File: src/rtl/cpu_mem_pkg.sv
// Shared definitions for the CPU data-memory responder: word size,
// default geometry/timing and the FSM state encoding.
// DMEM_WAIT_EN adds the WAIT state used for wait-state insertion.
package cpu_mem_pkg;

    localparam int WORD_BITS           = 32;
    localparam int DEFAULT_DEPTH       = 64;
    localparam int DEFAULT_WAIT_CYCLES = 2;

    typedef enum logic [1:0] {
        IDLE = 2'd0,
`ifdef DMEM_WAIT_EN
        WAIT = 2'd1,
`endif
        RESP = 2'd2
    } state_t;

    // A request is rejected when it is not word aligned or lands past the
    // last word of storage (full 32-bit comparison, so no aliasing).
    function automatic logic addr_bad(input logic [31:0] addr, input int unsigned depth);
        return (addr[1:0] != 2'b00) || ((addr >> 2) >= depth);
    endfunction

endpackage

File: src/rtl/data_mem_responder_if.sv
// Request/response bundle between the CPU memory stage (master) and the
// data-memory responder (slave).
interface data_mem_responder_if;
    import cpu_mem_pkg::*;

    logic                 req_valid;
    logic                 req_write;
    logic [31:0]          req_addr;
    logic [WORD_BITS-1:0] req_wdata;
    logic                 req_ready;
    logic [WORD_BITS-1:0] d_datain;
    logic                 resp_valid;
    logic                 resp_err;

    modport master (
        output req_valid, req_write, req_addr, req_wdata,
        input  req_ready, d_datain, resp_valid, resp_err
    );

    modport slave (
        input  req_valid, req_write, req_addr, req_wdata,
        output req_ready, d_datain, resp_valid, resp_err
    );
endinterface

File: src/rtl/dmem_array.sv
// Single-port word storage: synchronous write, combinational read.
// Contents are deliberately not reset so a reset never loses memory.
module dmem_array
    import cpu_mem_pkg::*;
#(
    parameter int DEPTH = DEFAULT_DEPTH,
    parameter int AW    = $clog2(DEPTH)
) (
    input  logic                 clock,
    input  logic                 we,
    input  logic [AW-1:0]        addr,
    input  logic [WORD_BITS-1:0] wdata,
    output logic [WORD_BITS-1:0] rdata
);

    logic [WORD_BITS-1:0] mem [DEPTH];

    // Write port: commits on the rising edge when enabled.
    always_ff @(posedge clock) begin
        if (we) begin
            mem[addr] <= wdata;
        end
    end

    // Read port: combinational so a read right after a write sees the new data.
    assign rdata = mem[addr];

endmodule

File: src/rtl/data_mem_responder.sv
// CPU data-memory responder: accepts one request at a time, checks it,
// commits writes at acceptance and returns a one-cycle response pulse.
// Optional feature: define DMEM_WAIT_EN to insert WAIT_CYCLES wait states
// between acceptance and response.
module data_mem_responder
    import cpu_mem_pkg::*;
#(
    parameter int DEPTH       = DEFAULT_DEPTH,
    parameter int WAIT_CYCLES = DEFAULT_WAIT_CYCLES
) (
    input  logic                 clock,
    input  logic                 start,
    data_mem_responder_if.slave  bus
);

    localparam int AW = $clog2(DEPTH);

    // Elaboration-time guard on the parameter ranges.
    if (DEPTH < 4 || DEPTH > 1024 || (DEPTH & (DEPTH - 1)) != 0) begin : g_depth_chk
        $error("DEPTH must be a power of two in 4..1024");
    end
    if (WAIT_CYCLES < 0 || WAIT_CYCLES > 15) begin : g_wait_chk
        $error("WAIT_CYCLES must be in 0..15");
    end

    state_t               state_reg;
    logic                 ready_reg;
    logic                 resp_valid_reg;
    logic                 resp_err_reg;
    logic [WORD_BITS-1:0] d_datain_reg;

    logic [AW-1:0]        idx_live;
    logic                 err_live;
    logic                 accept;
    logic                 mem_we;
    logic [AW-1:0]        sel_idx;
    logic                 sel_err;
    logic                 sel_write;
    logic                 issue_resp;
    logic [WORD_BITS-1:0] rdata;

    assign idx_live = bus.req_addr[AW+1:2];
    assign err_live = addr_bad(bus.req_addr, DEPTH);
    assign accept   = bus.req_valid && ready_reg && (state_reg == IDLE);
    assign mem_we   = accept && bus.req_write && !err_live;

`ifdef DMEM_WAIT_EN
    logic [3:0]    wait_cnt_reg;
    logic [AW-1:0] idx_reg;
    logic          err_reg;
    logic          write_reg;

    // While waiting, the captured request drives the array and the response.
    assign sel_idx    = (state_reg == IDLE) ? idx_live       : idx_reg;
    assign sel_err    = (state_reg == IDLE) ? err_live       : err_reg;
    assign sel_write  = (state_reg == IDLE) ? bus.req_write  : write_reg;
    assign issue_resp = (accept && (WAIT_CYCLES == 0)) ||
                        ((state_reg == WAIT) && (wait_cnt_reg <= 4'd1));
`else
    assign sel_idx    = idx_live;
    assign sel_err    = err_live;
    assign sel_write  = bus.req_write;
    assign issue_resp = accept;
`endif

    dmem_array #(.DEPTH(DEPTH), .AW(AW)) u_array (
        .clock (clock),
        .we    (mem_we),
        .addr  (sel_idx),
        .wdata (bus.req_wdata),
        .rdata (rdata)
    );

    // FSM with registered outputs; a response is loaded on the edge that enters RESP.
    always_ff @(posedge clock or negedge start) begin
        if (!start) begin
            state_reg      <= IDLE;
            ready_reg      <= 1'b0;
            resp_valid_reg <= 1'b0;
            resp_err_reg   <= 1'b0;
            d_datain_reg   <= '0;
`ifdef DMEM_WAIT_EN
            wait_cnt_reg   <= 4'd0;
            idx_reg        <= '0;
            err_reg        <= 1'b0;
            write_reg      <= 1'b0;
`endif
        end else begin
            resp_valid_reg <= 1'b0;
            resp_err_reg   <= 1'b0;
            case (state_reg)
                IDLE: begin
                    ready_reg <= !accept;
                    if (accept) begin
`ifdef DMEM_WAIT_EN
                        if (WAIT_CYCLES == 0) begin
                            state_reg <= RESP;
                        end else begin
                            state_reg    <= WAIT;
                            wait_cnt_reg <= 4'(WAIT_CYCLES);
                            idx_reg      <= idx_live;
                            err_reg      <= err_live;
                            write_reg    <= bus.req_write;
                        end
`else
                        state_reg <= RESP;
`endif
                    end
                end
`ifdef DMEM_WAIT_EN
                WAIT: begin
                    if (wait_cnt_reg <= 4'd1) begin
                        wait_cnt_reg <= 4'd0;
                        state_reg    <= RESP;
                    end else begin
                        wait_cnt_reg <= wait_cnt_reg - 4'd1;
                    end
                end
`endif
                RESP: begin
                    state_reg <= IDLE;
                    ready_reg <= 1'b1;
                end
                default: begin
                    state_reg <= IDLE;
                    ready_reg <= 1'b0;
                end
            endcase

            if (issue_resp) begin
                resp_valid_reg <= 1'b1;
                resp_err_reg   <= sel_err;
                if (!sel_write) begin
                    d_datain_reg <= sel_err ? '0 : rdata;
                end
            end
        end
    end

    assign bus.req_ready  = ready_reg;
    assign bus.resp_valid = resp_valid_reg;
    assign bus.resp_err   = resp_err_reg;
    assign bus.d_datain   = d_datain_reg;

endmodule

File: src/flat_wrapper.sv
// flat-port wrapper written by rule: the top's interface ports become plain ports
module data_mem_responder_flat import cpu_mem_pkg::*;
#(
    parameter int DEPTH       = DEFAULT_DEPTH,
    parameter int WAIT_CYCLES = DEFAULT_WAIT_CYCLES
)
  (clock, start, bus_req_valid, bus_req_write, bus_req_addr, bus_req_wdata, bus_req_ready, bus_d_datain, bus_resp_valid, bus_resp_err);
  data_mem_responder_if bus_i ();
  input  logic clock;
  input  logic start;
  input wire logic [$bits(bus_i.req_valid)-1:0] bus_req_valid;
  input wire logic [$bits(bus_i.req_write)-1:0] bus_req_write;
  input wire logic [$bits(bus_i.req_addr)-1:0] bus_req_addr;
  input wire logic [$bits(bus_i.req_wdata)-1:0] bus_req_wdata;
  output wire logic [$bits(bus_i.req_ready)-1:0] bus_req_ready;
  output wire logic [$bits(bus_i.d_datain)-1:0] bus_d_datain;
  output wire logic [$bits(bus_i.resp_valid)-1:0] bus_resp_valid;
  output wire logic [$bits(bus_i.resp_err)-1:0] bus_resp_err;
  assign bus_i.req_valid = bus_req_valid;
  assign bus_i.req_write = bus_req_write;
  assign bus_i.req_addr = bus_req_addr;
  assign bus_i.req_wdata = bus_req_wdata;
  assign bus_req_ready = bus_i.req_ready;
  assign bus_d_datain = bus_i.d_datain;
  assign bus_resp_valid = bus_i.resp_valid;
  assign bus_resp_err = bus_i.resp_err;
  data_mem_responder #(.DEPTH(DEPTH), .WAIT_CYCLES(WAIT_CYCLES)) u_core (.clock(clock), .start(start), .bus(bus_i));
endmodule
File: config.mk
export PLATFORM = asap7
export DESIGN_NAME = data_mem_responder_flat
export DESIGN_NICKNAME = d
export VERILOG_FILES = /design/src/rtl/cpu_mem_pkg.sv /design/src/rtl/data_mem_responder_if.sv /design/src/rtl/dmem_array.sv /design/src/rtl/data_mem_responder.sv /design/src/flat_wrapper.sv
export SDC_FILE = /design/constraint.sdc
export NUM_CORES = 2
export LEC_CHECK = 0
export ABC_AREA = 0
export BUFFER_PORTS_ARGS = -buffer_cell BUFx2_ASAP7_75t_R
export CAP_MARGIN = 20
export CELL_PAD_IN_SITES_DETAIL_PLACEMENT = 0
export CELL_PAD_IN_SITES_GLOBAL_PLACEMENT = 1
export CORE_MARGIN = 1.2
export CORE_UTILIZATION = 45
export CORNER = BC
export CTS_CLUSTER_SIZE = 10
export DETAILED_ROUTE_END_ITERATION = 10
export GPL_TIMING_DRIVEN = 0
export PLACE_DENSITY_LB_ADDON = 0.15
export RECOVER_POWER = 25
export SETUP_SLACK_MARGIN = 5.0
export SKIP_LAST_GASP = 1
export SYNTH_ARGS = -nofsm -noshare
export SYNTH_HDL_FRONTEND = slang
export SYNTH_HIERARCHICAL = 1
export SYNTH_MINIMUM_KEEP_SIZE = 0
export SYNTH_SLANG_ARGS = --single-unit
File: constraint.sdc
# times in ps, capacitances in fF
create_clock -name clock -period 320 [get_ports clock]
set_input_delay 48 -clock clock [delete_from_list [all_inputs] [get_ports clock]]
set_output_delay 48 -clock clock [all_outputs]
set_load 3 [all_outputs]
==> summary.txt <==
Place
  • Number of input and output port buffers inserted: between 60 and 70
  • Placer's final routability congestion estimate: 0.734
  • Placed wire-length estimate after detailed placement: 47200 um
  • Post-DP Area: 1360 um^2

Routing
  • Top layer used by detailed routing: M6
  • Sum of M4 wire segment lengths after detailed routing: 14600 um
  • Overall routed net length: 68900 um
  • Amount of wire on M3 after detailed routing: 29200 um
  • Per-cell routed wire length: ~6.3 um
  • Average via count per standard cell: 10.6
  • M2 Routed Length: 19400 um
  • Detailed-route via count: 115000
  • Drt drc: 0
  • Count of antenna-violating nets left after detailed routing: 0
  • Number of DRC markers in iteration 0: ~3400
  • Initial DRT Pass Iterations: 6

Setup path
  • Delay of the slowest critical-path stage: 46 ps
  • Slowest cell on the critical path: BUFx2
  • Slack of the worst reg-to-reg path: -0.1 ps
  • Critical path endpoint category: register
  • Crit start category: primary input
  • Data required time at the worst endpoint: around 400 ps
  • CP most frequent cell: BUFx3
  • Crit-path cells: BUFx2, BUFx3, BUFx4f, BUFx2, BUFx3, BUFx3, AO221x1, AOI221x1, NAND3x1, NAND2x1, OAI22x1
  • Crit path DAT: 429 ps
  • Kind of critical path: primary input to register
  • Top fanout value on the critical path: 10

Layout
  • Reg area: 611 um^2
  • N_diodes: 0
  • Layout filler cell count: 14700
  • Relative area change from synthesis to final layout: 10.3%
  • Nets@finish: 10300
  • Post-route cell area: between 1000 and 1500 um^2
  • Largest register FFs: 2048
  • Fraction of final layout cells sized beyond drive strength 1: 23.2%
  • Area of the multi-input gates: roughly 620 um^2

Timing
  • Clock Skews: 11.7 ps
  • Setup total negative slack: -278 ps
  • Setup repair after global routing missed its margin: yes
  • Final worst path period need: between 300 and 400 ps
  • Part of the cycle the worst path needs: 109%
  • Final number of setup-violating endpoints: 25
  • Max-slew violation count: 0
  • Slew at the pin with the worst max-slew slack: 174 ps
  • Final-report hold violation count: 0
  • Final worst-path setup slack: -27.4 ps
  • Fmax: 2880 MHz
  • Max-Slew Margin vs Limit: 45.7%

Logic synthesis
  • Syn Inst Count: 9812
  • Simple-Gate Fraction of Synth Area: 18.6%
  • Distinct cells, synth: 47
  • Xor-xnor portion of the synthesized cell area: 0%
  • FF+latch count, synth: 2084
  • Mean post-synth cell area: 0.136 um^2
  • Largest family of logic cells by synthesized area: compound AO/OA/AOI/OAI gates
  • Share of flip-flops with an asynchronous set or reset after synthesis: between 1.5 and 2%
  • Arithmetic-cell share of the synthesized area counting full adders, half adders and majority gates: 0%
  • Fraction of the mapped netlist area in compound gates: 28.2%
  • Synth Warn #: 34
  • Summed instance area of the synthesized netlist: 1340 um^2
  • Sequential share of the synthesized area: 45.7%
  • Leading register cell type out of synthesis: DFFHQNx1

CTS
  • Worst-path clk slew: 10 ps
  • Number of CTS-inserted buffers: 230
  • Count of H-tree levels built during CTS: 4
  • Clock network latency to the later pin of the worst-skew pair: 108 ps
  • Worst-case clock buffer depth: 4
  • Library cell used as clock root buffer: BUFx16f
  • Number of clock sinks: 2084
  • Clock tree from TritonCTS: built

Flow run
  • Count of max-cap constraint violations: 0

Floorplan
  • Die area: 3240 um^2
  • Row cnt: 201
  • Horizontal extent of the die: 56.9 um
  • Core area: roughly 3000 um^2
  • Boundary pin count: 103
  • Initial Utilization: between 40% and 50%
  • Die boundary height: 56.9 um

GRT
  • First-pass GRT wire length: 84300 um
  • GRT Util Overall: around a quarter
  • Via count of the first global-routing pass: 87200
  • Congestion Overflow GR: 0
  • Maximum number of pins on one net before global-route repair: 30

Outcome
  • Violated checks: negative setup slack
  • Run status: finished, violations left

Power
  • Maximum vdd ir drop: 0.0138 V
  • Power per unit of standard cell area: roughly 18000 nW/um^2
  • Leak Pwr: 954 nW

Min path
  • Worst min-delay path category: primary input to register
==> stage by stage <==
step                power (mW)  utilization (%)  instances  setup WS, ps  hold slack, ps
floorplan                 11.2                -       9847          2.75            31.1
global placement          12.0             46.1      10500          -113            38.5
detailed placement        12.0             46.1      10500          -118            38.6
CTS                       25.6             49.9      10900          7.59          0.0640
global route              26.0             49.9      10900         -1.33            16.1
finish                    25.8             49.9      10900         -27.4            22.2
==> synthesized netlist by cell type (132+ instances only) <==
cell type | count | share of area [%]
AO21x1 | 2251 | 15
AND2x2 | 264 | 1.7
INVx1 | 369 | 1.2
OA22x2 | 246 | 2.7
BUFx3 | 242 | 1.6
OAI22x1 | 306 | 3.3
NOR2x1 | 2059 | 13
OR3x1 | 139 | 0.91
BUFx2 | 740 | 4.0
OA211x2 | 132 | 1.2
DFFHQNx1 | 2048 | 45
AO221x1 | 220 | 2.4
==> power breakdown <==
part,internal (mW),total (mW),leakage (nW),switching (mW)
clock,9.57,13.9,106,4.35
sequential,9.76,9.76,257,0.00127
combinational,0.663,2.15,591,1.48
total,20.0,25.8,954,5.84
==> metal layers <==
| layer | vias to the layer above | global-route usage (%) |
|---|---|---|
| M7 | - | 0 |
| M6 | 0 | 0.0472 |
| M5 | 151 | 11.6 |
| M4 | 2519 | 18.5 |
| M3 | 14600 | 44.5 |
| M2 | 63700 | 46.7 |
| M1 | 34400 | - |
==> critical path: cells and delay by family <==
family / cells / cell delay (ps)
AND/OR/NAND/NOR: 2 / 40
AO/OA/AOI/OAI: 3 / 94
buffers and inverters: 6 / 194
==> kinds of logic after synthesis <==
family                 Yosys count
AOI/OAI and AO/OA             3506
buffers and inverters         1415
and+or+nand+nor               2806
other                            1
DFF                           2084
==> repair_timing <==
| item | in CTS | in global routing |
|---|---|---|
| setup buffers | 0 | 0 |
| pin swaps | 0 | 3 |
| endpoints found under the hold margin | 501 | 0 |
| endpoints found under the setup margin | 124 | 212 |
| gates resized for setup | 1 | 20 |
| hold buffers | 123 | 0 |
==> path summary, 6_finish.rpt <==
kind	start	endpoint	cells past startpoint
max	bus_req_addr[4]	u_core/bus.d_datain[18]	11
min in group asynchronous	start	u_core/bus.d_datain[21]	7
max reg2reg	u_core/bus.req_ready	u_core/u_array/mem[28][7]	10
min	bus_req_wdata[0]	u_core/u_array/mem[3][0]	4
min reg2reg	u_core/bus.d_datain[18]	u_core/bus.d_datain[18]	1
max in group asynchronous	start	u_core/bus.d_datain[20]	8
==> placed cells by master (no fill, tap or decap), types with 21 or more instances in the layout <==
cell         count
NAND2x1        123
OAI21x1         63
AO21x1        2251
OA211x2        132
DFFASRHQNx1     36
INVx1          369
OA22x2         246
TIEHIx1         36
AO222x2         21
OA21x2          52
OR2x2           45
BUFx3          179
NOR2x1        2059
BUFx24         215
BUFx6f          65
OAI22x1        306
BUFx2          965
AND3x1          86
AND2x2         264
AO22x1          30
OR4x1           52
BUFx4f          29
OA222x2         76
DFFHQNx1      2048
AOI21x1         23
AO221x1        220
OR3x1          139
==> layout make-up <==
cell class | instances | share of cell area (%)
Multi-Input combinational cell | 6312 | 42.4
Sequential cell | 2084 | 41.5
Clock buffer | 240 | 6.79
Buffer | 1042 | 5.78
Tap cell | 605 | 1.20
Inverter | 372 | 1.11
Timing Repair Buffer | 192 | 0.950
Clock inverter | 10 | 0.203
Tie cell | 36 | 0.107
(Power assumes the default switching activity.)
